## src/rtl/kb_defs.sv

```systemverilog
// Shared scancode constants, prefix-decoder state encoding and event payload for the keyboard event controller.
package kb_defs;

   localparam logic [7:0] SC_BREAK  = 8'hF0;
   localparam logic [7:0] SC_EXT    = 8'hE0;
   localparam logic [7:0] SC_LSHIFT = 8'h12;
   localparam logic [7:0] SC_RSHIFT = 8'h59;
   localparam logic [7:0] SC_CAPS   = 8'h58;

   localparam int unsigned FIFO_DEPTH_DEF = 4;
   localparam int unsigned EVENT_W        = 10;

   typedef enum logic [1:0] {
      ST_IDLE    = 2'd0,
      ST_BRK     = 2'd1,
      ST_EXT     = 2'd2,
      ST_EXT_BRK = 2'd3
   } kb_state_e;

   typedef struct packed {
      logic       shift;
      logic       capslock;
      logic [7:0] code;
   } kb_event_t;

endpackage

```

## src/rtl/kb_event_fifo.sv

```systemverilog
// Event FIFO with a registered head word and valid flag; head reads 0 when empty.
module kb_event_fifo #(
   parameter int unsigned DEPTH = 4,
   parameter int unsigned WIDTH = 10
) (
   input  logic             clk,
   input  logic             rst_n,
   input  logic             push,
   input  logic             pop,
   input  logic [WIDTH-1:0] wdata,
   output logic [WIDTH-1:0] rdata,
   output logic             valid,
   output logic             full,
   output logic             empty
);

   localparam int unsigned AW = $clog2(DEPTH);
   localparam int unsigned CW = AW + 1;

   logic [WIDTH-1:0] mem_q [DEPTH];
   logic [AW-1:0]    wr_ptr_q, rd_ptr_q;
   logic [CW-1:0]    count_q, count_d;
   logic [WIDTH-1:0] head_q, head_d;
   logic             valid_q;
   logic             do_push, do_pop;

   assign empty   = (count_q == '0);
   assign full    = (count_q == CW'(DEPTH));
   assign do_pop  = pop && !empty;
   assign do_push = push && (!full || do_pop);
   assign rdata   = head_q;
   assign valid   = valid_q;

   // Next head: the entry behind the current head on a pop, or the write data when it lands in an empty slot.
   always_comb begin
      count_d = count_q;
      head_d  = head_q;
      case ({do_push, do_pop})
         2'b10:   count_d = count_q + CW'(1);
         2'b01:   count_d = count_q - CW'(1);
         default: count_d = count_q;
      endcase
      if (do_pop) begin
         if (count_q == CW'(1)) head_d = do_push ? wdata : '0;
         else                   head_d = mem_q[rd_ptr_q + AW'(1)];
      end else if (do_push && empty) begin
         head_d = wdata;
      end
   end

   always_ff @(posedge clk or negedge rst_n) begin
      if (!rst_n) begin
         wr_ptr_q <= '0;
         rd_ptr_q <= '0;
         count_q  <= '0;
         head_q   <= '0;
         valid_q  <= 1'b0;
      end else begin
         if (do_push) wr_ptr_q <= wr_ptr_q + AW'(1);
         if (do_pop)  rd_ptr_q <= rd_ptr_q + AW'(1);
         count_q <= count_d;
         head_q  <= head_d;
         valid_q <= (count_d != '0);
      end
   end

   always_ff @(posedge clk) begin
      if (do_push) mem_q[wr_ptr_q] <= wdata;
   end

endmodule

```

## src/rtl/keyevent_ctrl.sv

```systemverilog
// PS/2 scancode prefix decoder with modifier tracking and an event FIFO.
// Optional typematic repeat filter enabled by KEYCTRL_REPEAT_FILTER_EN.
module keyevent_ctrl
   import kb_defs::*;
#(
   parameter int unsigned FIFO_DEPTH = FIFO_DEPTH_DEF
) (
   input  logic       clk,
   input  logic       i_rst_n,
   input  logic [7:0] i_scancode,
   input  logic       i_valid,
   input  logic       i_ready,
   output logic       o_valid,
   output logic [7:0] o_code,
   output logic       o_shift,
   output logic       o_capslock,
   output logic       o_capslock_led,
   output logic       o_overflow
);

   kb_state_e state_q, state_d;
   logic      shift_l_q, shift_l_d;
   logic      shift_r_q, shift_r_d;
   logic      caps_q, caps_d;
   logic      ovf_q, ovf_d;
   logic      push_req, pop;
   logic      fifo_full, fifo_empty, fifo_valid;
   kb_event_t push_ev, head_ev;
   logic [EVENT_W-1:0] fifo_rdata;
`ifdef KEYCTRL_REPEAT_FILTER_EN
   logic [7:0] last_make_q, last_make_d;
`endif

   assign pop     = i_ready && !fifo_empty;
   // Modifiers come from the registers, i.e. before the current byte updates them.
   assign push_ev = '{shift: shift_l_q | shift_r_q, capslock: caps_q, code: i_scancode};
   assign head_ev = kb_event_t'(fifo_rdata);

   always_comb begin
      state_d   = state_q;
      shift_l_d = shift_l_q;
      shift_r_d = shift_r_q;
      caps_d    = caps_q;
      push_req  = 1'b0;
`ifdef KEYCTRL_REPEAT_FILTER_EN
      last_make_d = last_make_q;
`endif
      if (i_valid) begin
         case (state_q)
            ST_IDLE: begin
               if (i_scancode == SC_BREAK)       state_d   = ST_BRK;
               else if (i_scancode == SC_EXT)    state_d   = ST_EXT;
               else if (i_scancode == SC_LSHIFT) shift_l_d = 1'b1;
               else if (i_scancode == SC_RSHIFT) shift_r_d = 1'b1;
               else if (i_scancode == SC_CAPS) begin
`ifdef KEYCTRL_REPEAT_FILTER_EN
                  if (last_make_q != SC_CAPS) begin
                     caps_d      = !caps_q;
                     last_make_d = SC_CAPS;
                  end
`else
                  caps_d = !caps_q;
`endif
               end else begin
`ifdef KEYCTRL_REPEAT_FILTER_EN
                  if (last_make_q != i_scancode) begin
                     push_req    = 1'b1;
                     last_make_d = i_scancode;
                  end
`else
                  push_req = 1'b1;
`endif
               end
            end
            ST_BRK: begin
               if (i_scancode == SC_LSHIFT) shift_l_d = 1'b0;
               if (i_scancode == SC_RSHIFT) shift_r_d = 1'b0;
`ifdef KEYCTRL_REPEAT_FILTER_EN
               if (i_scancode == last_make_q) last_make_d = 8'h00;
`endif
               state_d = ST_IDLE;
            end
            ST_EXT: begin
               if (i_scancode == SC_BREAK)    state_d = ST_EXT_BRK;
               else if (i_scancode == SC_EXT) state_d = ST_EXT;
               else                           state_d = ST_IDLE;
            end
            default: state_d = ST_IDLE;
         endcase
      end
      ovf_d = ovf_q || (push_req && fifo_full && !pop);
   end

   always_ff @(posedge clk or negedge i_rst_n) begin
      if (!i_rst_n) begin
         state_q   <= ST_IDLE;
         shift_l_q <= 1'b0;
         shift_r_q <= 1'b0;
         caps_q    <= 1'b0;
         ovf_q     <= 1'b0;
      end else begin
         state_q   <= state_d;
         shift_l_q <= shift_l_d;
         shift_r_q <= shift_r_d;
         caps_q    <= caps_d;
         ovf_q     <= ovf_d;
      end
   end

`ifdef KEYCTRL_REPEAT_FILTER_EN
   always_ff @(posedge clk or negedge i_rst_n) begin
      if (!i_rst_n) last_make_q <= 8'h00;
      else          last_make_q <= last_make_d;
   end
`endif

   kb_event_fifo #(
      .DEPTH (FIFO_DEPTH),
      .WIDTH (EVENT_W)
   ) u_fifo (
      .clk   (clk),
      .rst_n (i_rst_n),
      .push  (push_req),
      .pop   (pop),
      .wdata (push_ev),
      .rdata (fifo_rdata),
      .valid (fifo_valid),
      .full  (fifo_full),
      .empty (fifo_empty)
   );

   assign o_valid        = fifo_valid;
   assign o_code         = head_ev.code;
   assign o_shift        = head_ev.shift;
   assign o_capslock     = head_ev.capslock;
   assign o_capslock_led = caps_q;
   assign o_overflow     = ovf_q;

endmodule
```

## config.mk

```make
export PLATFORM = asap7
export DESIGN_NAME = keyevent_ctrl
export DESIGN_NICKNAME = d
export VERILOG_FILES = /design/src/rtl/kb_defs.sv /design/src/rtl/kb_event_fifo.sv /design/src/rtl/keyevent_ctrl.sv
export SDC_FILE = /design/constraint.sdc
export NUM_CORES = 1
export LEC_CHECK = 0
export BUFFER_PORTS_ARGS = -buffer_cell BUFx2_ASAP7_75t_R
export CAP_MARGIN = 5
export CORE_UTILIZATION = 50
export CORNER = BC
export CTS_BUF_LIST = BUFx8_ASAP7_75t_R
export CTS_CLUSTER_SIZE = 8
export DETAILED_ROUTE_END_ITERATION = 7
export PLACE_DENSITY = 0.75
export SLEW_MARGIN = 30
export SYNTH_ARGS = -nofsm -noshare
export SYNTH_HDL_FRONTEND = slang
export SYNTH_SLANG_ARGS = --single-unit
```

## constraint.sdc

```tcl
# times in ps, capacitances in fF
create_clock -name clk -period 230 [get_ports clk]
set_clock_uncertainty 5 [all_clocks]
set_input_delay 34.5 -clock clk [delete_from_list [all_inputs] [get_ports clk]]
set_output_delay 34.5 -clock clk [all_outputs]
set_load 1 [all_outputs]
```

==> results.json, run 1 <==
{
  "status": "completed",
  "holdBufCountCts": 0,
  "place_hpwl_um": 643.3,
  "vias": 3273,
  "hold_violations": 0,
  "num_rows": 35,
  "drt-initial-drc-count": 74,
  "cts_setup_buffers": 0,
  "drc_errors": 0,
  "area_delta_synth_final_pct": 15.78,
  "p_sw_share_pct": 33.51,
  "clockPowerShare_pct": 15.6,
  "synthTopCellsByArea": "DFFHQNx1, DFFASRHQNx1, NAND2x1, OA21x2, NOR2x1",
  "numPortBuffers": 24,
  "reg2reg_slack_ps": 25,
  "grt_pass1_wl_um": 1442,
  "grt.total_usage_pct": 8.255,
  "intPower_mw": 1.480,
  "m3_length_um": 443,
  "cts.path.max_buffers": 2,
  "synth_top_flop_cell": "DFFHQNx1",
  "p_comb_share_pct": 46.3,
  "slew_viol_final": 0,
  "yosysTopAreaCellShare_pct": 24.46,
  "drive_gt1_share_pct": 35.27,
  "die-area_sq_um": 138.4,
  "tns_ps": 0,
  "viasPerCell": 6.533,
  "end_kind": "register",
  "route.m4.wl_um": 82,
  "maxCapViolations": 0,
  "start_util_pct": 51.92,
  "yosysUniqueCellTypes": 37,
  "io_pins": 25,
  "worstSetupPathType": "reg -> reg",
  "maxSlewHeadroom_pct": 76.05,
  "ys_async_sr_fraction_pct": 37.50,
  "path_clk_slew_ps": 12,
  "p_per_area_nw_per_um2": 40320,
  "yosys_warnings": 1,
  "cts_sinks": 64,
  "dr.pass1.iters": 4,
  "layout.nets": 438,
  "seq_area_frac_synth_pct": 43.53,
  "cts_htree_levels": 3,
  "core_area_sq_um": 91.85,
  "max_freq_mhz": 4880,
  "detail_route.wirelength.m2_um": 336,
  "cts_made_buffers": 9,
  "finalCritPeriodShare_pct": 89.10,
  "first_global_vias": 3036,
  "synth_seq_cells": 64,
  "setup_viol": 0,
  "cp_data_arrival_time_ps": 232,
  "wl_um": 883,
  "power.total_mw": 2.226,
  "finalWorstSetupSlack_ps": 25.07,
  "die_w_um": 11.77,
  "worstPathMaxFanout": 10,
  "place.gp.congestion": 0.5456,
  "drtAntennaViolNets": 0,
  "cts-root-buf": "BUFx8",
  "preCtsSetupSlack_ps": 10.63,
  "clk_latency_ps": 40,
  "p_sw_mw": 0.7461,
  "grt_max_degree": 25,
  "syn_inst": 363,
  "yosys.area.top_type": "DFFHQNx1",
  "hold_path_class": "in -> reg",
  "pwr-share-seq_pct": 38.1,
  "p_leak_nw": 31.06,
  "cts_resized": 0,
  "worst_pin_slew_ps": 76.65,
  "fillers": 504,
  "syn-mean-instance-area_sq_um": 0.1314,
  "min_period_ps": 204.9,
  "wl_per_cell_um": 1.762,
  "rsz0062_at_grt": "no",
  "overflow": 0,
  "fp.dieH_um": 11.77,
  "netlist_area_sq_um": 47.69,
  "required_ps": 257,
  "tritoncts": "done",
  "peakVddDrop_uv": 11260,
  "synth_common_cells": "NAND2x1, INVx1, OA21x2",
  "startpoint_type": "register",
  "diodes": 0,
  "yosysMostFrequentCell": "NAND2x1"
}
stage by stage:
step | area (sq um) | hold WS (ps) | instances | util [%]
final | 55.21 | 8.735 | 501 | 60.11
after CTS | 55.14 | 2.000 | 500 | 60.03
after floorplan | 48.70 | 12.60 | 386 | -
after global placement | 53.16 | 40.00 | 484 | 57.87
after global routing | 55.21 | 8.943 | 501 | 60.11
after detailed placement | 53.16 | 40.36 | 484 | 57.87
metal layers:
metal	GRT usage [%]	vias up	share of wire (%)
M4	2.163	24	9.3
M1	-	1312	-
M6	0	0	0
M2	18.90	1754	38
M3	16.71	183	50
M7	0	-	0
M5	2.481	0	2.4
cell families after synthesis:
family | after synthesis | share of synthesized area, %
other | 1 | 0.09172
xor gates and xnor gates | 6 | 2.048
buffers and inverters | 71 | 8.560
DFF | 64 | 43.53
and+or+nand+nor | 109 | 20.97
AOI/OAI and AO/OA | 112 | 24.79
worst max-delay path: stages (launching register included):
cell,delay (ps)
DFFASRHQNx1,42
AND2x2,21
AND3x1,26
OR5x1,50
BUFx6f,23
NAND2x1,9
OA21x2,16
flip-flops by register name (all words and copies together) (netlist names), 2 cells and up:
| register | cells |
|---|---|
| u_fifo.mem_q | 40 |
| u_fifo.rdata | 10 |
| u_fifo.wr_ptr_q | 2 |
| state_q | 2 |
| u_fifo.rd_ptr_q | 2 |
| u_fifo.count_q | 3 |
area by class of cell:
cell class | count | area, sq um | area share [%]
Multi-Input combinational cell | 227 | 22.80 | 41.30
Inverter | 51 | 2.304 | 4.172
Clock buffer | 9 | 1.575 | 2.852
Tap cell | 70 | 2.041 | 3.697
Timing Repair Buffer | 49 | 4.272 | 7.737
Sequential cell | 64 | 20.76 | 37.60
Clock inverter | 7 | 0.4082 | 0.7394
Tie cell | 24 | 1.050 | 1.901
path summary, 6_finish.rpt:
kind	start	to	depth (start not counted)
worst min-delay path	i_scancode[3]	u_fifo.mem_q[3][3]$_DFFE_PP_	2
worst max-delay path	u_fifo.count_q[1]$_DFF_PN0_	u_fifo.mem_q[2][3]$_DFFE_PP_	6
worst min register to register	u_fifo.mem_q[0][6]$_DFFE_PP_	u_fifo.mem_q[0][6]$_DFFE_PP_	2
worst max register to register	u_fifo.count_q[1]$_DFF_PN0_	u_fifo.mem_q[2][3]$_DFFE_PP_	6
min in group asynchronous	i_rst_n	u_fifo.count_q[2]$_DFF_PN0_	2
max in group asynchronous	i_rst_n	o_capslock_led$_DFFE_PN0P_	2
layout by cell type, fill, tap and decap left out, types with 2 or more instances in the layout:
cell / instances
NOR2x1: 25
INVx2: 3
BUFx2: 25
AND3x1: 6
DFFHQNx1: 40
OA21x2: 42
BUFx3: 18
BUFx8: 9
AO21x1: 24
AO32x1: 12
OR3x1: 4
INVx1: 51
NAND2x1: 55
BUFx6f: 6
TIEHIx1: 24
INVx3: 3
OR4x2: 2
OR5x2: 2
OR4x1: 2
OAI21x1: 2
DFFASRHQNx1: 24
OA211x2: 12
AO21x2: 14
AOI21x1: 3
AND2x2: 3
OR5x1: 4
XNOR2x2: 4
power groups by stage:
stage	Clock [mW]	Sequential, mW	Combinational (mW)
after CTS	0.349	0.849	1.03
final	0.347	0.848	1.03
after global placement	0	0.859	1.02
after detailed placement	0	0.860	1.02
after global routing	0.363	0.859	1.08
after floorplan	0	0.849	0.872
Note: power is estimated with default switching activity, not from simulation.
==> inputs of run 2 (changes only) <==
- PLACE_DENSITY: 0.75 -> 0.77
- RECOVER_POWER: default -> 50
- clock period: 230 -> 170 ps (I/O delays scaled with it)
==> results.json, run 2 (synthesis results as in run 1) <==
{
  "worstPathMaxFanout": 7,
  "stdcell_area_sq_um": 61.25,
  "p_sw_mw": 1.146,
  "final_cell_mix": "INVx1, BUFx3, OA21x2, DFFHQNx1, NAND2x1",
  "p_sw_share_pct": 34.04,
  "numPortBuffers": 24,
  "detail_route.wirelength.m2_um": 353,
  "slowest_stage": "OR5x2",
  "clk_latency_ps": 40,
  "pwr-share-seq_pct": 34.3,
  "route.m4.wl_um": 93,
  "status": "finished with violations",
  "hold_violations": 0,
  "hold_path_class": "in -> async",
  "finalCritPeriodShare_pct": 111.4,
  "r2r_start": "u_fifo.count_q[0]$_DFF_PN0_",
  "reg2reg_to": "u_fifo.mem_q[0][2]$_DFFE_PP_",
  "max_freq_mhz": 5279,
  "tns_ps": -750.3,
  "drtAntennaViolNets": 0,
  "largest_reg_flops": 40,
  "cp_top_family": "simple AND/OR/NAND/NOR gates",
  "grt_pass1_wl_um": 1604,
  "place.gp.congestion": 0.5798,
  "cts.path.max_buffers": 2,
  "cts_sinks": 64,
  "startpoint_type": "register",
  "dpl-instance-area_sq_um": 56.34,
  "p_leak_nw": 36.93,
  "r2r_cells": 6,
  "m3_length_um": 511,
  "worstPathCellList": "AND2x2 > AND3x4 > OR5x2 > BUFx6f > NAND2x2 > OA21x2",
  "end_kind": "register",
  "rsz0062_at_grt": "yes",
  "fp.dieH_um": 11.77,
  "min_period_ps": 189.4,
  "peakVddDrop_uv": 14090,
  "area_delta_synth_final_pct": 28.43,
  "cp-endpoint": "u_fifo.mem_q[0][2]$_DFFE_PP_",
  "p_comb_share_pct": 50.6,
  "diodes": 0,
  "overflow": 0,
  "cts_made_buffers": 9,
  "violations": "setup timing",
  "die_w_um": 11.77,
  "dp_cells": 515,
  "cpPeakStageDelay_ps": 45,
  "path_depth": 6,
  "die-area_sq_um": 138.4,
  "slew_viol_final": 0,
  "cts-root-buf": "BUFx8",
  "drt-initial-drc-count": 82,
  "num_rows": 35,
  "path_clk_slew_ps": 12,
  "maxCapViolations": 0,
  "cp_data_arrival_time_ps": 217,
  "hold_slack_ps": 2.130,
  "first_global_vias": 3385,
  "setup_viol": 52,
  "worst_pin_slew_ps": 74.46,
  "wl_um": 987,
  "reg2reg_slack_ps": -19,
  "drc_errors": 0,
  "maxSlewHeadroom_pct": 76.73,
  "intPower_mw": 2.222,
  "grt.total_usage_pct": 9.163,
  "vias": 3540,
  "grt_max_degree": 25,
  "layout.nets": 481,
  "wl_per_cell_um": 1.814,
  "startpoint": "u_fifo.count_q[0]$_DFF_PN0_",
  "final_common_cell": "INVx1",
  "viasPerCell": 6.507,
  "place_hpwl_um": 699,
  "start_util_pct": 51.92,
  "finalWorstSetupSlack_ps": -19.45,
  "io_pins": 25,
  "fin_cells": 544,
  "tritoncts": "done",
  "clockPowerShare_pct": 15.1,
  "top_register": "u_fifo.mem_q",
  "required_ps": 197,
  "p_per_area_nw_per_um2": 54990,
  "drive_gt1_share_pct": 46.20,
  "core_area_sq_um": 91.85,
  "dr.pass1.iters": 4,
  "worstSetupPathType": "reg -> reg",
  "crit_buf_inv": 1,
  "cts_htree_levels": 3,
  "fin_util_pct": 66.68
}
run 2: cell types whose count changed in the layout (fill, tap and decap cells not counted), moves of 3 or more:
cell	before	now
BUFx6f	6	19
INVx1	51	47
NAND2x2	1	17
BUFx3	18	45
NOR2x1	25	22
NAND2x1	55	39
NOR2x2	0	3
run 2: power groups by stage:
stage                     clock network, mW  logic, mW  registers [mW]
after floorplan                           0       1.19            1.15
after global placement                    0       1.52            1.15
after detailed placement                  0       1.54            1.15
after CTS                             0.508       1.65            1.14
after global routing                  0.528       1.77            1.17
final                                 0.507       1.70            1.16
run 2: worst min-delay path by stage:
stage / start / endpoint / cells past startpoint
global route: i_rst_n / u_fifo.valid$_DFF_PN0_ / 2
global placement: i_rst_n / u_fifo.valid$_DFF_PN0_ / 1
CTS: i_rst_n / u_fifo.rd_ptr_q[1]$_DFFE_PN0P_ / 2
finish: i_rst_n / u_fifo.valid$_DFF_PN0_ / 2
detailed placement: i_rst_n / u_fifo.rdata[9]$_DFFE_PN0P_ / 1
floorplan: i_rst_n / o_capslock_led$_DFFE_PN0P_ / 0
run 2: layout make-up:
cell class / instances / area (sq um)
Clock buffer: 9 / 1.575
Fill cell: 473 / 30.60
Tap cell: 70 / 2.041
Clock inverter: 7 / 0.5686
Tie cell: 24 / 1.050
Timing Repair Buffer: 91 / 8.675
Sequential cell: 64 / 20.76
Multi-Input combinational cell: 228 / 24.26
Inverter: 51 / 2.318
run 2: through the flow:
step | worst slack, ps | total power, mW
finish | -19.45 | 3.368
global route | -23.86 | 3.469
CTS | -18.10 | 3.305
detailed placement | -28.84 | 2.692
global placement | -27.53 | 2.670
floorplan | -26.72 | 2.338
run 2: metal layers:
| metal | up-vias | GRT usage [%] | share of wire [%] |
|---|---|---|---|
| M7 | - | 0 | 0 |
| M6 | 0 | 0 | 0 |
| M5 | 0 | 3.147 | 2.8 |
| M4 | 24 | 2.280 | 9.4 |
| M3 | 189 | 19.24 | 52 |
| M2 | 1926 | 19.93 | 36 |
| M1 | 1401 | - | - |
run 2: repair_timing:
action                                  CTS  global route
setup buffers                             5             3
hold endpoints to repair                 24             0
pin swaps                                 9             8
hold buffers                              1             0
gates cloned                              4             0
resized for setup                        15            15
endpoints found under the setup margin   53            54
==> inputs of run 3 (changes only) <==
==> constraint.sdc (replaced) <==
# times in ps, capacitances in fF
create_clock -name clk -period 170 [get_ports clk]
set_clock_uncertainty 5 [all_clocks]
set_input_delay 0 -clock clk [delete_from_list [all_inputs] [get_ports clk]]
set_output_delay 0 -clock clk [all_outputs]
set_load 1 [all_outputs]
==> results.json, run 3 (synthesis results as in run 1) <==
{
  "numPortBuffers": 24,
  "worst_pin_slew_ps": 75.77,
  "tritoncts": "done",
  "m3_length_um": 501,
  "required_ps": 197,
  "finalWorstSetupSlack_ps": -20.71,
  "vias": 3623,
  "clk_latency_ps": 41,
  "grt_pass1_wl_um": 1601,
  "start_util_pct": 51.92,
  "num_rows": 35,
  "maxCapViolations": 0,
  "worstPathMaxFanout": 7,
  "cp_data_arrival_time_ps": 218,
  "worstPathCellList": "AND2x2 > AND3x4 > OR5x1 > BUFx6f > NAND2x1 > OA21x2",
  "slew_viol_final": 0,
  "peakVddDrop_uv": 18030,
  "slowest_stage": "DFFASRHQNx1",
  "setup_viol": 51,
  "wl_per_cell_um": 1.839,
  "power.total_mw": 3.323,
  "core_area_sq_um": 91.85,
  "r2r_start": "u_fifo.count_q[0]$_DFF_PN0_",
  "drive_gt1_share_pct": 46.17,
  "die_w_um": 11.77,
  "final_cell_mix": "INVx1, NAND2x1, BUFx2, OA21x2, BUFx3",
  "cts_sinks": 64,
  "largest_reg_flops": 40,
  "hold_path_class": "in -> async",
  "reg2reg_slack_ps": -21,
  "fin_util_pct": 66.87,
  "cts.path.max_buffers": 2,
  "violations": "hold timing, setup timing",
  "r2r_cells": 6,
  "dr.pass1.iters": 4,
  "io_pins": 25,
  "fillers": 467,
  "overflow": 0,
  "drt-initial-drc-count": 89,
  "highest_layer": "M5",
  "place_hpwl_um": 640.9,
  "end_kind": "register",
  "cts-root-buf": "BUFx8",
  "cts_made_buffers": 9,
  "startpoint_type": "register",
  "startpoint": "u_fifo.count_q[0]$_DFF_PN0_",
  "area_delta_synth_final_pct": 28.80,
  "viasPerCell": 6.552,
  "fp.dieH_um": 11.77,
  "rsz0062_at_grt": "yes",
  "detail_route.wirelength.m2_um": 373,
  "cts_htree_levels": 3,
  "drtAntennaViolNets": 0,
  "hold_violations": 5,
  "max_freq_mhz": 5244,
  "maxSlewHeadroom_pct": 76.32,
  "wl_um": 1017,
  "final_common_cell": "INVx1",
  "grt_max_degree": 30,
  "layout.nets": 490,
  "min_period_ps": 190.7,
  "die-area_sq_um": 138.4,
  "top_register": "u_fifo.mem_q",
  "first_global_vias": 3423,
  "cpPeakStageDelay_ps": 44,
  "path_clk_slew_ps": 13,
  "reg2reg_to": "u_fifo.mem_q[3][9]$_DFFE_PP_",
  "p_per_area_nw_per_um2": 54100,
  "worstSetupPathType": "reg -> reg",
  "drc_errors": 0,
  "finalCritPeriodShare_pct": 112.2,
  "diodes": 0,
  "route.m4.wl_um": 122,
  "grt.total_usage_pct": 9.116,
  "status": "finished with violations",
  "place.gp.congestion": 0.5675,
  "p_leak_nw": 36.76,
  "hold_slack_ps": -1.161,
  "cp-endpoint": "u_fifo.mem_q[3][9]$_DFFE_PP_"
}
==> run 3: changes by cell type in the layout (fill, tap and decap cells not counted), sizes merged <==
| cell | delta |
|---|---|
| AO31 | -1 |
| INV | -2 |
| BUF | +12 |
==> run 3: final cells by class <==
| class | count | area (sq um) | share of cell area, % |
|---|---|---|---|
| Tie cell | 24 | 1.050 | 1.709 |
| Multi-Input combinational cell | 227 | 23.79 | 38.74 |
| Timing Repair Buffer | 101 | 9.185 | 14.95 |
| Sequential cell | 64 | 20.76 | 33.80 |
| Clock buffer | 11 | 1.925 | 3.133 |
| Tap cell | 70 | 2.041 | 3.323 |
| Inverter | 51 | 2.304 | 3.750 |
| Clock inverter | 5 | 0.3645 | 0.5934 |
==> run 3: timing repair <==
item	4_1_cts	5_1_grt
setup buffers	7	5
cloned	5	2
setup endpoints to repair	53	55
hold endpoints to repair	49	4
hold buffers	17	1
pin swaps	8	12
resized for setup	19	9
==> run 3: power by group <==
part / total, mW / internal, mW / switching (mW)
logic: 1.64 / 0.934 / 0.703
registers: 1.15 / 0.977 / 0.174
clock network: 0.536 / 0.304 / 0.231
==> run 3: worst max-delay path, delay by kind of cell, from the launching register on <==
kind	cells	cell delay (ps)
flip-flops	1	44
AO/OA/AOI/OAI	1	17
AND/OR/NAND/NOR	4	92
buffers and inverters	1	21
==> run 3: metrics by stage <==
| step | TNS, ps | instance area, sq um | setup slack [ps] | instances | hold slack [ps] |
|---|---|---|---|---|---|
| 2_1_floorplan | -1027 | 48.93 | -26.72 | 386 | -21.90 |
| 3_3_place_gp | -715.5 | 55.00 | -18.54 | 501 | 7.987 |
| 3_5_place_dp | -802.7 | 55.00 | -20.26 | 501 | 8.349 |
| 4_1_cts | -574.8 | 60.32 | -13.94 | 546 | 0.2123 |
| 5_1_grt | -983.2 | 61.43 | -22.57 | 553 | 0.7941 |
| 6_report | -820.8 | 61.43 | -20.71 | 553 | -1.161 |
==> run 3: worst min path at each step <==
stage | start | endpoint | slack [ps] | depth (start not counted)
floorplan | i_rst_n | o_capslock_led$_DFFE_PN0P_ | -22 | 0
global placement | i_rst_n | u_fifo.valid$_DFF_PN0_ | 8 | 1
detailed placement | i_rst_n | u_fifo.valid$_DFF_PN0_ | 8 | 1
CTS | i_scancode[2] | u_fifo.mem_q[0][2]$_DFFE_PP_ | 0.2 | 4
global route | i_scancode[5] | u_fifo.mem_q[3][5]$_DFFE_PP_ | 0.8 | 4
finish | i_rst_n | u_fifo.valid$_DFF_PN0_ | -1 | 4
==> run 3: routing by layer <==
metal,track usage [%],up-vias
M1,-,1416
M2,20.94,1936
M3,18.62,246
M4,2.748,25
M5,2.088,0
M6,0,0
M7,0,-
